## src/rtl/snos_fmt_serializer_pkg.sv

```systemverilog
// Shared types for the PCM serializer: output format encoding and word-length clamp.
// No logic; no latency or backpressure of its own.
package snos_fmt_serializer_pkg;

  typedef enum logic [1:0] {
    FMT_I2S = 2'd0,
    FMT_LJ  = 2'd1,
    FMT_RJ  = 2'd2
  } FMT;

  localparam int BITS_MIN = 16;

  function automatic logic [5:0] clamp_bits(input logic [5:0] b, input int sw);
    if (int'(b) < BITS_MIN) return 6'(BITS_MIN);
    if (int'(b) > sw) return 6'(sw);
    return b;
  endfunction

endpackage

```

## src/rtl/snos_sync_fifo.sv

```systemverilog
// Single-clock FIFO, register storage read at the head pointer; write visible to a pop next cycle.
// Writes are dropped while full and pops ignored while empty; caller gates with full/empty.
module snos_sync_fifo #(
  parameter int WIDTH = 8,
  parameter int DEPTH = 4
) (
  input  logic             clk,
  input  logic             resetn,
  input  logic             wr_vld,
  input  logic [WIDTH-1:0] wr_dat,
  input  logic             rd_pop,
  output logic [WIDTH-1:0] rd_dat,
  output logic             full,
  output logic             empty
);

  localparam int AW = (DEPTH > 1) ? $clog2(DEPTH) : 1;

  logic [WIDTH-1:0] mem [DEPTH];
  logic [AW:0]      wr_ptr;
  logic [AW:0]      rd_ptr;
  logic             do_wr;
  logic             do_rd;

  // Extra MSB on each pointer separates full from empty when the indices match.
  assign empty  = (wr_ptr == rd_ptr);
  assign full   = (wr_ptr[AW] != rd_ptr[AW]) && (wr_ptr[AW-1:0] == rd_ptr[AW-1:0]);
  assign do_wr  = wr_vld && !full;
  assign do_rd  = rd_pop && !empty;
  assign rd_dat = mem[rd_ptr[AW-1:0]];

  always_ff @(posedge clk or negedge resetn) begin
    if (!resetn) begin
      wr_ptr <= '0;
      rd_ptr <= '0;
    end else begin
      if (do_wr) wr_ptr <= wr_ptr + 1'b1;
      if (do_rd) rd_ptr <= rd_ptr + 1'b1;
    end
  end

  always_ff @(posedge clk) begin
    if (do_wr) mem[wr_ptr[AW-1:0]] <= wr_dat;
  end

endmodule

```

## src/rtl/snos_fmt_serializer.sv

```systemverilog
// Multi-line I2S/LJ/RJ serializer with generated bck/lrck; a buffered frame starts at the next frame start.
// ready drops only when the frame FIFO is full; an empty FIFO at frame start sends zeros and flags underrun.
module snos_fmt_serializer
  import snos_fmt_serializer_pkg::*;
#(
  parameter int PAIRS      = 2,
  parameter int SW         = 32,
  parameter int SLOT       = 32,
  parameter int BCK_HALF   = 4,
  parameter int FIFO_DEPTH = 4
) (
  input  logic                  clk,
  input  logic                  resetn,
  input  logic [2*PAIRS*SW-1:0] data,
  input  logic                  valid,
  output logic                  ready,
  input  logic                  en,
  input  FMT                    fmt,
  input  logic [5:0]            bits,
  input  logic                  mute,
  output logic                  bck,
  output logic                  lrck,
  output logic [PAIRS-1:0]      sdata,
  output logic                  underrun
);

  localparam int FW   = 2*PAIRS*SW;
  localparam int DIVW = (BCK_HALF > 1) ? $clog2(BCK_HALF) : 1;
  localparam int CW   = $clog2(2*SLOT);
  localparam int OW   = CW + 1;
  localparam logic [DIVW-1:0] DIV_LAST = DIVW'(BCK_HALF-1);
  localparam logic [CW-1:0]   LAST     = CW'(2*SLOT-1);
  localparam logic [CW-1:0]   SLOT_C   = CW'(SLOT);
  localparam logic [CW-1:0]   SLOT_M1  = CW'(SLOT-1);

  logic [FW-1:0]             fifo_dat;
  logic                      fifo_full;
  logic                      fifo_empty;

  logic [DIVW-1:0]           div_cnt;
  logic [CW-1:0]             bit_cnt;
  logic                      started;
  FMT                        cfg_fmt;
  logic [5:0]                cfg_bits;
  logic                      cfg_mute;
  logic [PAIRS-1:0][SW-1:0]  sr_l;
  logic [PAIRS-1:0][SW-1:0]  sr_r;

  logic                      wrap;
  logic                      fall_tick;
  logic                      frame_start;
  logic [CW-1:0]             bit_nxt;
  logic [CW-1:0]             b_pos;
  logic                      chan;
  logic [OW-1:0]             off;
  logic                      in_word;
  FMT                        nxt_fmt;
  logic [5:0]                nxt_bits;
  logic                      nxt_mute;
  logic                      lrck_nxt;
  logic [PAIRS-1:0][SW-1:0]  cur_l;
  logic [PAIRS-1:0][SW-1:0]  cur_r;
  logic [PAIRS-1:0]          sdata_nxt;

  assign ready = !fifo_full && resetn;

  snos_sync_fifo #(
    .WIDTH (FW),
    .DEPTH (FIFO_DEPTH)
  ) u_fifo (
    .clk    (clk),
    .resetn (resetn),
    .wr_vld (valid && ready),
    .wr_dat (data),
    .rd_pop (frame_start),
    .rd_dat (fifo_dat),
    .full   (fifo_full),
    .empty  (fifo_empty)
  );

  always_comb begin
    wrap      = en && (div_cnt == DIV_LAST);
    fall_tick = wrap && bck;
    bit_nxt   = (!started || bit_cnt == LAST) ? '0 : bit_cnt + CW'(1);
    // The first fall after enable always opens a fresh frame at bit 0.
    frame_start = fall_tick && (!started || bit_nxt == '0);

    nxt_fmt  = frame_start ? fmt : cfg_fmt;
    nxt_bits = frame_start ? clamp_bits(bits, SW) : cfg_bits;
    nxt_mute = frame_start ? mute : cfg_mute;

    cur_l = sr_l;
    cur_r = sr_r;
    if (frame_start) begin
      for (int p = 0; p < PAIRS; p++) begin
        cur_l[p] = (fifo_empty || nxt_mute) ? '0 : fifo_dat[(2*p+2)*SW-1 -: SW];
        cur_r[p] = (fifo_empty || nxt_mute) ? '0 : fifo_dat[(2*p+1)*SW-1 -: SW];
      end
    end

    chan    = (bit_nxt >= SLOT_C);
    b_pos   = chan ? bit_nxt - SLOT_C : bit_nxt;
    off     = (nxt_fmt == FMT_RJ) ? OW'(SLOT) - OW'(nxt_bits) : '0;
    in_word = (OW'(b_pos) >= off) && (OW'(b_pos) < off + OW'(nxt_bits));

    if (nxt_fmt == FMT_I2S) lrck_nxt = (bit_nxt >= SLOT_M1) && (bit_nxt < LAST);
    else                    lrck_nxt = chan;

    for (int p = 0; p < PAIRS; p++)
      sdata_nxt[p] = in_word && (chan ? cur_r[p][SW-1] : cur_l[p][SW-1]);
  end

  always_ff @(posedge clk or negedge resetn) begin
    if (!resetn) begin
      div_cnt  <= '0;
      bit_cnt  <= '0;
      started  <= 1'b0;
      bck      <= 1'b0;
      lrck     <= 1'b0;
      sdata    <= '0;
      underrun <= 1'b0;
      cfg_fmt  <= FMT_I2S;
      cfg_bits <= 6'(BITS_MIN);
      cfg_mute <= 1'b0;
      sr_l     <= '0;
      sr_r     <= '0;
    end else if (!en) begin
      div_cnt  <= '0;
      bit_cnt  <= '0;
      started  <= 1'b0;
      bck      <= 1'b0;
      lrck     <= 1'b0;
      sdata    <= '0;
      underrun <= 1'b0;
    end else begin
      underrun <= frame_start && fifo_empty;
      div_cnt  <= wrap ? '0 : div_cnt + DIVW'(1);
      if (wrap) bck <= !bck;
      if (fall_tick) begin
        bit_cnt  <= bit_nxt;
        started  <= 1'b1;
        cfg_fmt  <= nxt_fmt;
        cfg_bits <= nxt_bits;
        cfg_mute <= nxt_mute;
        lrck     <= lrck_nxt;
        sdata    <= sdata_nxt;
        // Only the channel currently emitting a word bit advances its shift register.
        for (int p = 0; p < PAIRS; p++) begin
          sr_l[p] <= (in_word && !chan) ? {cur_l[p][SW-2:0], 1'b0} : cur_l[p];
          sr_r[p] <= (in_word &&  chan) ? {cur_r[p][SW-2:0], 1'b0} : cur_r[p];
        end
      end
    end
  end

endmodule
```

## config.mk

```make
export PLATFORM = asap7
export DESIGN_NAME = snos_fmt_serializer
export DESIGN_NICKNAME = d
export VERILOG_FILES = /design/src/rtl/snos_fmt_serializer_pkg.sv /design/src/rtl/snos_sync_fifo.sv /design/src/rtl/snos_fmt_serializer.sv
export SDC_FILE = /design/constraint.sdc
export NUM_CORES = 1
export LEC_CHECK = 0
export ABC_AREA = 1
export BUFFER_PORTS_ARGS = -buffer_cell BUFx3_ASAP7_75t_R
export CORE_MARGIN = 1
export CORE_UTILIZATION = 60
export CORNER = BC
export DETAILED_ROUTE_END_ITERATION = 10
export PLACE_DENSITY = 0.8
export SLEW_MARGIN = 40
export SYNTH_ARGS = -nofsm -noshare
export SYNTH_HDL_FRONTEND = slang
export SYNTH_SLANG_ARGS = --single-unit
export TNS_END_PERCENT = 1
```

## constraint.sdc

```tcl
# times in ps, capacitances in fF
create_clock -name clk -period 500 [get_ports clk]
set_input_delay 75 -clock clk [delete_from_list [all_inputs] [get_ports clk]]
set_output_delay 75 -clock clk [all_outputs]
set_load 2 [all_outputs]
```

Word level (Yosys, flattened, before mapping)
Memory sizes are Yosys's and may differ from the RTL's.
Cells that the tools add are included.
{"block": "totals", "memories": 1, "out_inout_bits": 6, "reg_bits": 157, "input_bits": 141, "latchBits": 0, "ramBits": 512, "romBits": 0, "wordCells": 106}
{"block": "classes", "n_lt_le_gt_ge": 7, "n_addsub": 7, "shifts": 0, "n_eq_ne": 8, "mul": 0, "muxes": 41, "div_mod_pow": 0, "bitwise_logic": 0, "reduce_logical": 26}
{"memory": "u_fifo.mem", "depth": 4, "word_bits": 128, "rd": 1, "rd_clocked_by_memory_dff": 0, "wr": 1, "line_no": "snos_sync_fifo.sv:19", "source": "logic [WIDTH-1:0] mem [DEPTH];"}
{"cell": "$mux W32", "count": 8}
{"cell": "$mux W64", "count": 2}
{"cell": "$mux W6", "count": 9}
{"cell": "$mux W1", "count": 16}
{"cell": "$logic_and A1 B1 Y1", "count": 15}
{"cell": "$mux W2", "count": 5}
{"cell": "$add A7 B6 Y7", "count": 1}
{"cell": "$ge A6 B7 Y1", "count": 1}
{"cell": "$lt A6 B7 Y1", "count": 1}
{"cell": "$mux W7", "count": 1}
{"cell": "$sub A6 B6 Y7 const A", "count": 1}
{"cell": "$add A3 B1 Y3 const B", "count": 2}
{"cell": "$add A6 B1 Y6 const B", "count": 1}
{"cell": "$eq A6 B6 Y1 const B", "count": 1}
{"cell": "$ge A6 B5 Y1 const B", "count": 1}
{"cell": "$ge A6 B6 Y1 const B", "count": 1}
{"cell": "$gt A6 B6 Y1 const B", "count": 1}
{"cell": "$logic_not A6 Y1", "count": 1}
{"cell": "$lt A6 B5 Y1 const B", "count": 1}
{"cell": "$lt A6 B6 Y1 const B", "count": 1}
{"cell": "$sub A6 B6 Y6 const B", "count": 1}
{"cell": "$logic_not A1 Y1", "count": 5}
{"cell": "$eq A2 B2 Y1 const B", "count": 2}
{"cell": "$ne A2 B1 Y1 const B", "count": 2}
{"cell": "7 further kinds", "count": 9}

Depth between registers and ports, before layout
Gate-level depths: netlist of run 1.
{"block": "depth", "ltp_word": 15, "ltp_mapped": 17, "depth_no_buf": 16}

Hierarchy
A second synthesis of run 1 with hierarchy kept.
{"block": "hier_totals", "cells_unflattened": 4892, "area_unflattened_um2": 641.957}
{"mod": "snos_sync_fifo", "cells_per_inst": 3550, "instances": 1, "seq_area_each_um2": 151.574, "area_each_um2": 474.069}
{"mod": "snos_fmt_serializer", "cells_per_inst": 1342, "instances": 1, "seq_area_each_um2": 57.241, "area_each_um2": 167.889}

Worst setup path after synthesis of run 1
OpenSTA, ideal clock, no wires.
{"block": "synth_timing", "kind": "input to register", "from": "input en", "to": "register sr_l[38] in the netlist's numbering", "path_stages": 16, "path_buffers": 1, "setup_ps": 15.1, "arrival_ps": 330.7, "setup_slack_ps": 154.2, "required_ps": 484.9, "path_cell_list": "NAND2x1 NOR2x2 NAND2x2 NAND2x2 NAND2x2 NOR2x2 NAND2x2 NOR2x2 NAND2x2 NAND3x2 NAND2x2 NOR2x2 NAND3x2 BUFx12f OAI21x1 OAI21x1"}
{"block": "synth_between", "elab_chain_len": 11, "word_cells_on_any_way": 19, "classes_between": "2 x add/sub; 2 x order compare; 1 x eq/ne; 7 x mux; 7 x reduce/logical"}
{"element": "start: declaration", "line_no": "snos_fmt_serializer.sv:17", "source": "input logic en,"}
{"element": "$logic_and A1 B1 Y1", "line_no": "snos_fmt_serializer.sv:82", "source": "wrap = en && (div_cnt == DIV_LAST);"}
{"element": "$logic_and A1 B1 Y1", "line_no": "snos_fmt_serializer.sv:83", "source": "fall_tick = wrap && bck;"}
{"element": "$logic_and A1 B1 Y1", "line_no": "snos_fmt_serializer.sv:86", "source": "frame_start = fall_tick && (!started || bit_nxt == '0);"}
{"element": "$mux W6 or $mux W2 (tied branches)", "line_no": "snos_fmt_serializer.sv:89, snos_fmt_serializer.sv:88"}
{"element": "$sub A6 B6 Y7 or $eq A2 B2 Y1 (tied branches)", "line_no": "snos_fmt_serializer.sv:103", "source": "off = (nxt_fmt == FMT_RJ) ? OW'(SLOT) - OW'(nxt_bits) : '0;"}
{"element": "$mux W7", "line_no": "snos_fmt_serializer.sv:103"}
{"element": "$add A7 B6 Y7", "line_no": "snos_fmt_serializer.sv:104", "source": "in_word = (OW'(b_pos) >= off) && (OW'(b_pos) < off + OW'(nxt_bits));"}
{"element": "$lt A6 B7 Y1", "line_no": "snos_fmt_serializer.sv:104"}
{"element": "$logic_and A1 B1 Y1", "line_no": "snos_fmt_serializer.sv:104"}
{"element": "$logic_and A1 B1 Y1", "line_no": "snos_fmt_serializer.sv:149", "source": "sr_l[p] <= (in_word && !chan) ? {cur_l[p][SW-2:0], 1'b0} : cur_l[p];"}
{"element": "$mux W32", "line_no": "snos_fmt_serializer.sv:149"}
{"element": "end signal: indexed assignment", "line_no": "snos_fmt_serializer.sv:149"}
{"element": "end: declaration", "line_no": "snos_fmt_serializer.sv:46", "source": "logic [PAIRS-1:0][SW-1:0] sr_l;"}
Parallel ways exist; a longest one is shown, timed or not.
A chain may end at the register's enable or synchronous reset.

Worst setup path after layout of run 1
{"block": "layout_timing", "from": "register bit_cnt[2]", "to": "register sr_r[14] in the netlist's numbering"}
{"block": "layout_between", "elab_chain_len": 14, "word_cells_on_any_way": 25, "classes_between": "4 x add/sub; 3 x order compare; 2 x eq/ne; 9 x mux; 7 x reduce/logical"}
{"element": "start: declaration", "line_no": "snos_fmt_serializer.sv:41", "source": "logic [CW-1:0] bit_cnt;"}
{"element": "start signal: assignment", "line_no": "snos_fmt_serializer.sv:140", "source": "bit_cnt <= bit_nxt;"}
{"element": "parallel branches: the longest is 2 deep, another holds $add A6 B1 Y6"}
{"element": "$mux W6 (*)", "line_no": "snos_fmt_serializer.sv:84", "source": "bit_nxt = (!started || bit_cnt == LAST) ? '0 : bit_cnt + CW'(1);"}
{"element": "$logic_not A6 Y1", "line_no": "snos_fmt_serializer.sv:86"}
{"element": "$logic_or A1 B1 Y1", "line_no": "snos_fmt_serializer.sv:86"}
{"element": "$logic_and A1 B1 Y1", "line_no": "snos_fmt_serializer.sv:86"}
{"element": "$mux W6 or $mux W2 (tied branches)", "line_no": "snos_fmt_serializer.sv:89, snos_fmt_serializer.sv:88"}
{"element": "$sub A6 B6 Y7 or $eq A2 B2 Y1 (tied branches)", "line_no": "snos_fmt_serializer.sv:103"}
{"element": "$mux W7", "line_no": "snos_fmt_serializer.sv:103"}
{"element": "$add A7 B6 Y7", "line_no": "snos_fmt_serializer.sv:104"}
{"element": "$lt A6 B7 Y1", "line_no": "snos_fmt_serializer.sv:104"}
{"element": "$logic_and A1 B1 Y1", "line_no": "snos_fmt_serializer.sv:104"}
{"element": "$logic_and A1 B1 Y1", "line_no": "snos_fmt_serializer.sv:150", "source": "sr_r[p] <= (in_word && chan) ? {cur_r[p][SW-2:0], 1'b0} : cur_r[p];"}
{"element": "$mux W32 (*)", "line_no": "snos_fmt_serializer.sv:150"}
{"element": "end signal: indexed assignment", "line_no": "snos_fmt_serializer.sv:150"}
{"element": "end: declaration", "line_no": "snos_fmt_serializer.sv:47", "source": "logic [PAIRS-1:0][SW-1:0] sr_r;"}
Mark *: on every way between the ends.

==> results of run 1 <==
==> registers in the layout, indices dropped and copies added (netlist names) <==
name	flops
cfg_fmt	2
started	1
lrck	1
sr_l	64
sr_r	64
sdata	2
u_fifo.wr_ptr	3
underrun	1
u_fifo.mem	512
cfg_mute	1
bit_cnt	6
u_fifo.rd_ptr	3
div_cnt	2
bck	1
cfg_bits	6
==> per-layer routing <==
layer	global-route usage, %	vias up	wire length (µm)
M1	-	12100	-
M5	1.98	0	197
M4	1.84	166	909
M6	0	0	0
M2	29.4	17200	3480
M3	23.6	1823	4380
M7	0	-	0
==> area by class of cell <==
cell class                      count  area [µm²]  share of cell area (%)
Clock buffer                       52        13.1                    2.60
Clock inverter                     12        1.30                   0.258
Inverter                          430        19.1                    3.79
Multi-Input combinational cell   2213         225                    44.8
Sequential cell                   669         209                    41.5
Tap cell                          261        7.61                    1.51
Tie cell                          157        6.87                    1.37
Timing Repair Buffer              208        20.9                    4.16
==> stage by stage <==
stage / area, µm² / power [mW] / instances / setup WS [ps]
after floorplan: 485 / 6.26 / 3753 / 154
after global placement: 487 / 6.52 / 3934 / 75.5
after detailed placement: 488 / 6.55 / 3936 / 69.5
after CTS: 502 / 7.97 / 4001 / 74.3
after global routing: 503 / 8.20 / 4002 / 48.7
final: 503 / 7.96 / 4002 / 59.7
==> synthesized netlist by cell type, types with 2 or more instances <==
cell	count
AND2x2	13
AND3x1	8
AO21x1	392
AO221x1	126
AO22x1	10
AO32x1	130
AOI21x1	144
BUFx10	5
BUFx12f	19
BUFx2	244
BUFx3	13
BUFx6f	3
DFFASRHQNx1	157
DFFHQNx1	512
INVx1	423
INVx2	4
INVx3	2
NAND2x1	413
NAND2x2	11
NAND3x1	11
NAND3x2	4
NOR2x1	402
NOR2x2	6
NOR3x1	3
NOR3x2	2
OA211x2	2
OA21x2	260
OAI21x1	257
OAI22x1	2
OR2x2	3
OR3x1	4
XNOR2x2	2
XOR2x2	5
==> power by group <==
part / switching (mW) / internal, mW
clock network: 0.719 / 0.740
registers: 0.593 / 3.27
logic: 1.15 / 1.50
total: 2.46 / 5.51
==> cells by family after synthesis <==
kind of cell	share of synthesized area [%]
AOI/OAI and AO/OA	30.0
and+or+nand+nor	16.8
buffers and inverters	9.28
DFF	43.7
xor gates and xnor gates	0.235
other	0.00915
==> how the worst max path moves through the flow <==
stage               start  endpoint  slack [ps]  depth (start not counted)
6_report       bit_cnt[2]  sr_r[14]          60                         16
5_1_grt        bit_cnt[0]  sr_r[23]          49                         17
4_1_cts        bit_cnt[0]  sr_r[11]          74                         17
3_5_place_dp           en  sr_r[23]          69                         17
3_3_place_gp           en  sr_r[12]          76                         17
2_1_floorplan          en  sr_l[38]         154                         16
==> results by group, run 1 <==
Critical path
  – CP Launch Type: flop
  – Origin of the critical flop-to-flop path: bit_cnt[2]
  – Crit Path Max Fanout: 64
  – Top delay family on crit path: simple AND/OR/NAND/NOR gates
  – Cell mode on critical path: NAND2x2
  – Crit-path cells: NOR2x2 > NAND2x2 > OAI21x1 > NAND2x2 > INVx3 > NAND2x1 > NAND2x2 > INVx2 > AOI21x1 > NAND2x1 > AOI21x1 > NAND2x2 > NAND3x2 > BUFx6f > OAI21x1 > OAI21x1
  – Critical Path End Type: flop
  – Worst reg-to-reg path cell count: 16
  – Worst Path Buf+Inv: 3
  – Reg2reg setup slack: 60 ps
  – Critical Path Slowest Stage Cell: DFFASRHQNx1
  – Crit Path Category: flop to flop
  – Slowest stage delay, CP: 56 ps
  – CP arrival: 496 ps
  – Worst R2R End: sr_r[14]
  – Req. time, crit path: 556 ps

CTS
  – Root Driver: BUFx8
  – H-tree levels: 2
  – Post-CTS setup buffers: 0
  – Worst-path clk slew: 15 ps
  – Hold_buf cts: 1
  – CTS Buffer Depth: 3
  – CTS Buf Count: 35
  – Clk sinks: 669
  – CTS tree: done
  – Worst-Skew Late Latency: 75 ps
  – Post-CTS Resized: 0

Floorplanning
  – Die W: 30.2 µm
  – Core area: 792 µm²
  – I/O pin total: 147
  – Row Count: 104
  – Starting density of the core: 60.4%
  – Die H: 30.2 µm
  – Die area: 913 µm²

Finish
  – Final core occ: 63.5%
  – Nets: 3855
  – Fill cells: 4162
  – Most frequent cells in the layout: DFFHQNx1 (512), INVx1 (421), NAND2x1 (413), NOR2x1 (400), AO21x1 (391)
  – Commonest non-fill, non-tap cell in the layout: DFFHQNx1
  – Layout area overhead: 5.21%
  – Share of layout cells above drive strength 1: 16.0%
  – Antenna diode count: 0

Logic synthesis
  – Asr flop ratio synth: 23.5%
  – Register area share after synthesis: 43.7%
  – Syn Inst Count: 3597
  – Post-synthesis cell type count: 38
  – Synth top area share: 31.2%
  – Yosys top cell by area: DFFHQNx1
  – YS warnings: 1
  – Dominant cells by area after synthesis: DFFHQNx1 (31%), DFFASRHQNx1 (12%), NAND2x1 (7.6%)
  – Avg Cell Area, Syn: 0.133 µm²
  – Synth Flop Type: DFFHQNx1
  – Register bit total from synthesis: 669
  – Mapped cell area: 478 µm²

Detailed routing
  – Drt pass-1 iters: 5
  – DRC: 0
  – Wire length per cell: 2.24 µm
  – Post-Route WL: 8.97 mm
  – Via count: 31200
  – Initial drt markers: 897
  – Post-route ant nets: 0
  – Vias per inst: 7.80

Timing
  – Final Slew Violations: 0
  – Hold WS: 7.31 ps
  – Final-report setup violation count: 0
  – Fmax: 2270 MHz
  – Setup_tns: 0 ps
  – Skew final: 8.56 ps
  – Worst Max-Slew Pin Slew: 193 ps
  – Fin crit share: 88.1%
  – Min cycle time layout: 440 ps
  – Relative slew slack: 39.7%
  – Final hold vios: 0
  – RSZ-0062 raised after global routing: no

Power and ir drop
  – Leakage Power: 285 nW
  – PwrDens: 15800 nW/µm²
  – VDD IR-drop max: 0.00484 V

GRT
  – Largest net degree at the start of global routing: 131
  – Overflow after GRT: 0
  – Global-route wire length before repair: 14.3 mm
  – All-Layer GR Usage: 11.7%
  – Vias in the first global route: 28200

Run
  – Max-cap violation count: 0

Run status
  – Status: complete, no violations

Placement
  – Final GP Congestion: 0.557
  – Port Buffers: 146
  – HPWL after DPL: 5.47 mm

Hold path
  – HP Class: primary input to async pin
Power figures use the tool's default switching activity.
==> inputs of run 2 (changes only) <==
--- a/config.mk
+++ b/config.mk
@@ -8,10 +8,11 @@
 export ABC_AREA = 1
 export BUFFER_PORTS_ARGS = -buffer_cell BUFx3_ASAP7_75t_R
 export CORE_MARGIN = 1
-export CORE_UTILIZATION = 60
+export CORE_UTILIZATION = 55
 export CORNER = BC
 export DETAILED_ROUTE_END_ITERATION = 10
-export PLACE_DENSITY = 0.8
+export MAX_ROUTING_LAYER = M5
+export PLACE_DENSITY = 0.74
 export SLEW_MARGIN = 40
 export SYNTH_ARGS = -nofsm -noshare
 export SYNTH_HDL_FRONTEND = slang
==> run 2 against run 1 <==
Effect of this change: clock-buffer cell count is the same; critical path depth shrank 1; sequential power is essentially flat; clock power is essentially flat; largest cell class unchanged; design area grew 0.12%; maximum frequency grew 0.12%; combinational power is essentially flat; via count shrank 1.1%; first-iteration DRC count shrank 10%; core utilization shrank 4.9 points; wire length grew 2.2%; non-clock buffer count grew 6.
==> results by group, run 2 (synthesized netlist as in run 1, its figures left out) <==
Floorplanning
  – Row Count: 108 (+3.8%)
  – Core area: 858 µm² (+8.4%)
  – Starting density of the core: 55.7% (-4.7 points)
  – I/O pin total: 147 (unchanged)
  – Die H: 31.5 µm (+4.2%)
  – Die W: 31.5 µm (+4.2%)
  – Die area: 991 µm² (+8.5%)

GRT
  – All-Layer GR Usage: 14.3% (+2.7 points)
  – Largest net degree at the start of global routing: 131 (unchanged)
  – Overflow after GRT: 0 (unchanged)
  – Global-route wire length before repair: 14.6 mm (+1.8%)
  – Vias in the first global route: 27800 (-1.2%)

Timing
  – Fmax: 2270 MHz (+0.12%)
  – RSZ-0062 raised after global routing: no
  – Setup_tns: 0 ps (unchanged)
  – Final Slew Violations: 0 (unchanged)
  – Min cycle time layout: 440 ps (-0.536 ps)
  – Final-report setup violation count: 0 (unchanged)
  – Skew final: 8.49 ps (-0.0747 ps)
  – Worst setup margin: 60.2 ps (+0.536 ps)
  – Relative slew slack: 44.5% (+4.8 points)
  – Fin crit share: 88.0% (-0.11 points)
  – Worst Max-Slew Pin Slew: 178 ps (-15.5 ps)
  – Final hold vios: 0 (unchanged)

Finish
  – Layout area overhead: 5.33%
  – Most frequent cells in the layout: DFFHQNx1 (512), INVx1 (422), NAND2x1 (413), NOR2x1 (400), AO21x1 (391)
  – Max FFs per register: 512 (unchanged)
  – Commonest non-fill, non-tap cell in the layout: DFFHQNx1
  – Nets: 3862 (+0.18%)
  – Antenna diode count: 0 (unchanged)
  – Share of layout cells above drive strength 1: 16.1% (+0.11 points)
  – Fill cells: 4481 (+7.7%)

CTS
  – CTS Buf Count: 36 (+2.9%)
  – Post-CTS setup buffers: 0 (unchanged)
  – Hold_buf cts: 1 (unchanged)
  – H-tree levels: 2 (unchanged)
  – Root Driver: BUFx8
  – Worst-Skew Late Latency: 74 ps (about the same)
  – Post-CTS Resized: 0 (unchanged)
  – CTS Buffer Depth: 3 (unchanged)
  – CTS tree: done
  – Clk sinks: 669 (unchanged)
  – Worst-path clk slew: 14 ps (about the same)

Detailed routing
  – Post-route ant nets: 0 (unchanged)
  – Wl on M2: 3.82 mm (+9.7%)
  – Via count: 30900 (-1.1%)
  – Wire length per cell: 2.28 µm (+1.8%)
  – M3 Routed Length: 4.34 mm (-1.0%)
  – DR WL M4: 836 µm (-8.0%)
  – DRC: 0 (unchanged)
  – Drt pass-1 iters: 6 (+1)
  – Vias per inst: 7.69 (-1.4%)
  – Initial drt markers: 807 (-10%)
  – Post-Route WL: 9.17 mm (+2.2%)

Critical path
  – Req. time, crit path: 554 ps (-2 ps)
  – CP Launch Type: flop
  – Critical Path End Type: flop
  – Reg2reg setup slack: 60 ps (about the same)
  – Crit Path Category: flop to flop
  – Crit Path Max Fanout: 25 (-61%)
  – CP arrival: 493 ps (-3 ps)

Power and ir drop
  – PwrDens: 15800 nW/µm² (-0.58%)
  – Switching Fraction: 30.8% (-0.091 points)
  – Sequential share of power: 48.6% (about the same)
  – Internal Power: 5.49 mW (-0.33%)
  – VDD IR-drop max: 0.00492 V (+1.7%)
  – Clock share of power: 18.1% (-0.2 points)
  – P_sw: 2.44 mW (-0.76%)
  – Comb pwr share: 33.2% (about the same)
  – Leakage Power: 285 nW (+0.14%)

Placement
  – Port Buffers: 146 (unchanged)
  – Final GP Congestion: 0.600 (+7.7%)
  – Pre-CTS setup slack: 64.9 ps (-4.50 ps)
  – HPWL after DPL: 5.63 mm (+3.0%)

Run
  – Max-cap violation count: 0 (unchanged)

Run status
  – Status: complete, no violations

Hold path
  – HP Class: primary input to async pin
run 2: final timing paths:
kind | to | cells after the start | from
max in group asynchronous | sr_l[2] | 4 | resetn
setup reg to reg | sr_r[22] | 15 | bit_cnt[0]
hold reg to reg | cfg_bits[5] | 1 | cfg_bits[5]
min in group clk | u_fifo.mem[1][117] | 2 | data[117]
setup / recovery | sr_r[22] | 15 | bit_cnt[0]
hold / removal | sr_r[45] | 2 | resetn
run 2: routing by layer:
| metal | share of wire [%] | track usage [%] | up-vias |
|---|---|---|---|
| M2 | 42 | 28.4 | 17100 |
| M7 | 0 | - | - |
| M3 | 47 | 21.7 | 1587 |
| M6 | 0 | - | 0 |
| M1 | - | - | 12100 |
| M4 | 9.1 | 2.13 | 149 |
| M5 | 1.9 | 1.61 | 0 |
run 2: power by group through the flow:
stage	Combinational (mW)	Clock [mW]	Sequential [mW]
4_1_cts	2.64	1.45	3.86
3_5_place_dp	2.62	0	3.92
6_report	2.63	1.44	3.86
2_1_floorplan	2.38	0	3.88
3_3_place_gp	2.60	0	3.92
5_1_grt	2.77	1.50	3.90
run 2: cell type report:
cell class                 count  area [µm²]  share of cell area (%)
multi-input combinational   2213         225                    44.7
sequential                   669         209                    41.5
timing repair buffer         214        21.5                    4.27
inverter                     430        19.1                    3.79
clock buffer                  52        12.9                    2.57
tap                          271        7.90                    1.57
tie                          157        6.87                    1.36
clock inverter                12        1.17                   0.232
run 2: per-stage QoR:
stage	std cells	hold WS (ps)	cell area (µm²)	utilization, %	power, mW
6_report	4018	11.5	503	58.7	7.93
5_1_grt	4018	6.41	503	58.7	8.18
4_1_cts	4017	6.56	503	58.6	7.95
3_5_place_dp	3952	44.1	489	57.0	6.54
3_3_place_gp	3950	44.2	488	56.9	6.52
2_1_floorplan	3753	40.7	485	-	6.26
run 2: critical path, stage by stage (launching register included):
cell and delay, ps:
DFFASRHQNx1 52, NOR2x2 19, NAND2x2 16, OAI21x1 37
NAND2x2 40, INVx3 18, NAND2x1 26, NAND2x2 19
INVx2 16, AOI21x1 18, NAND3x2 18, NAND3x1 21
NOR3x2 36, BUFx6f 30, NOR2x1 17, OAI21x1 12
==> inputs of run 3 (changes only) <==
--- a/config.mk
+++ b/config.mk
@@ -12,7 +12,7 @@
 export CORNER = BC
 export DETAILED_ROUTE_END_ITERATION = 10
 export MAX_ROUTING_LAYER = M5
-export PLACE_DENSITY = 0.74
+export PLACE_DENSITY_LB_ADDON = 0.25
 export SLEW_MARGIN = 40
 export SYNTH_ARGS = -nofsm -noshare
 export SYNTH_HDL_FRONTEND = slang
==> run 3 against run 2 <==
Effect of this change: worst hold slack better by 1.8 ps; design area up 0.59%; global-route usage increased by 0.17 points; wire length is 1.6% higher; flip-flop and latch count unchanged; sequential share of layout area decreased by 0.24 points; clock power increased by 13%; final cell count rose by 0.20%; die area is the same; via count rose by 0.67%; register-to-register slack better by 2 ps; sequential power barely moved.
==> results by group, run 3 (synthesized netlist as in run 1, its figures left out) <==
Run status
  – Status: complete, no violations

Critical path
  – CP Launch Type: flop
  – CP arrival: 492 ps (about the same)
  – Crit Path Max Fanout: 26 (+4.0%)
  – Crit-path cells: NOR2x2 > NAND2x2 > OAI21x1 > NAND2x2 > INVx3 > NAND2x1 > NAND2x2 > INVx2 > AOI21x1 > NAND3x2 > NAND2x2 > NOR2x2 > NAND3x2 > BUFx6f > OAI21x1 > OAI21x1
  – Crit Path Category: flop to flop
  – Critical Path End Type: flop
  – Critical Path Slowest Stage Cell: DFFASRHQNx1
  – Cell mode on critical path: NAND2x2
  – Slowest stage delay, CP: 57 ps (+5 ps)
  – Req. time, crit path: 554 ps (about the same)

Placement
  – Port Buffers: 146 (unchanged)
  – Pre-CTS setup slack: 61.3 ps (-3.66 ps)
  – Placed Instance Area: 489 µm² (about the same)
  – Final GP Congestion: 0.594 (-0.88%)
  – HPWL after DPL: 5.73 mm (+1.8%)

Floorplanning
  – Die W: 31.5 µm (unchanged)
  – I/O pin total: 147 (unchanged)
  – Starting density of the core: 55.7% (unchanged)
  – Die area: 991 µm² (unchanged)
  – Die H: 31.5 µm (unchanged)
  – Row Count: 108 (unchanged)
  – Core area: 858 µm² (unchanged)

CTS
  – Post-CTS setup buffers: 0 (unchanged)
  – Root Driver: BUFx8
  – Worst-path clk slew: 20 ps (+6 ps)
  – Worst-Skew Late Latency: 75 ps (about the same)
  – Post-CTS Resized: 0 (unchanged)
  – CTS Buffer Depth: 3 (unchanged)
  – CTS tree: done
  – Clk sinks: 669 (unchanged)
  – H-tree levels: 2 (unchanged)
  – CTS Buf Count: 37 (+2.8%)
  – Hold_buf cts: 0 (-1)

Timing
  – Final Slew Violations: 0 (unchanged)
  – Fmax: 2280 MHz (+0.40%)
  – Final-report setup violation count: 0 (unchanged)
  – Relative slew slack: 26.9% (-18 points)
  – Worst setup margin: 62.0 ps (+1.76 ps)
  – Fin crit share: 87.6% (-0.35 points)
  – Skew final: 8.26 ps (-0.225 ps)
  – Min cycle time layout: 438 ps (-1.76 ps)
  – RSZ-0062 raised after global routing: no
  – Final hold vios: 0 (unchanged)
  – Worst Max-Slew Pin Slew: 234 ps (+56.3 ps)
  – Setup_tns: 0 ps (unchanged)

Finish
  – Fin area: 506 µm² (+0.59%)
  – Max FFs per register: 512 (unchanged)
  – Layout area overhead: 5.95%
  – Multi-input gate area: 225 µm² (unchanged)
  – Antenna diode count: 0 (unchanged)
  – Fill cells: 4521 (+0.89%)
  – Register Area: 209 µm² (unchanged)
  – Most frequent cells in the layout: DFFHQNx1 (512), INVx1 (421), NAND2x1 (413), NOR2x1 (400), AO21x1 (391)
  – Final core occ: 59.0% (+0.34 points)
  – Commonest non-fill, non-tap cell in the layout: DFFHQNx1
  – Share of layout cells above drive strength 1: 16.3% (+0.21 points)
  – Nets: 3867 (+0.13%)

GRT
  – Global-route wire length before repair: 14.7 mm (+0.69%)
  – Overflow after GRT: 0 (unchanged)
  – Vias in the first global route: 27900 (+0.22%)
  – All-Layer GR Usage: 14.5% (+0.17 points)
  – Largest net degree at the start of global routing: 131 (unchanged)

Detailed routing
  – Vias per inst: 7.73 (+0.47%)
  – Via count: 31100 (+0.67%)
  – Post-Route WL: 9.31 mm (+1.6%)
  – DRC: 0 (unchanged)
  – Wire length per cell: 2.31 µm (+1.4%)
  – Initial drt markers: 774 (-4.1%)
  – Drt pass-1 iters: 4 (-2)
  – Post-route ant nets: 0 (unchanged)

Power and ir drop
  – Leakage Power: 289 nW (+1.2%)
  – VDD IR-drop max: 0.00504 V (+2.4%)
  – PwrDens: 16100 nW/µm² (+2.1%)

Hold path
  – HP Class: primary input to flop

Run
  – Max-cap violation count: 0 (unchanged)
==> run 3: cell count changes in the layout (fill, tap and decap cells not counted), moves of 3 or more <==
| cell | before | now |
|---|---|---|
| BUFx16f | 35 | 38 |
| BUFx2 | 8 | 5 |
| BUFx24 | 1 | 4 |
| BUFx3 | 179 | 183 |
| BUFx4f | 5 | 1 |
| BUFx8 | 5 | 8 |
| INVx5 | 1 | 4 |
==> run 3: stage by stage <==
step	total power, mW	hold WS (ps)	std cells
final	8.14	13.4	4026
after global routing	8.38	8.39	4026
after CTS	8.15	7.81	4025
after floorplan	6.26	40.7	3753
after global placement	6.54	43.5	3954
after detailed placement	6.56	43.1	3957
==> run 3: power by group <==
part	total (mW)	switching (mW)	leakage [nW]	internal, mW
Combinational	2.65	1.15	181	1.50
Sequential	3.86	0.592	92.0	3.27
Clock	1.63	0.750	16.2	0.878
==> run 3: area by class of cell <==
type,count,share of cell area [%]
Clock buffer,55,3.01
Clock inverter,13,0.299
Inverter,430,3.76
Multi-Input combinational cell,2213,44.5
Sequential cell,669,41.2
Tap cell,271,1.56
Tie cell,157,1.36
Timing Repair Buffer,218,4.31
==> run 3: worst paths after layout <==
path	endpoint	slack [ps]	cells after the start	startpoint
min in group asynchronous	sr_r[54]	29	2	resetn
worst min register to register	cfg_bits[5]	43	1	cfg_bits[5]
worst max-delay path	sr_l[58]	62	16	bit_cnt[2]
worst min-delay path	u_fifo.mem[1][94]	13	2	data[94]
worst max register to register	sr_l[58]	62	16	bit_cnt[2]
max in group asynchronous	cfg_bits[4]	273	3	resetn
==> run 3: per-layer routing <==
layer,up-vias,GRT usage (%),wire [µm]
M7,-,-,0
M6,0,-,0
M5,0,1.44,160
M4,153,2.25,876
M3,1603,22.0,4450
M2,17300,28.7,3820
M1,12100,-,-
==> run 3: critical path: cells and delay by family (launching register included) <==
kind	cells	cell delay, ps
flip-flops	1	57
buffers and inverters	3	67
AND/OR/NAND/NOR	9	180
AO/OA/AOI/OAI	4	92
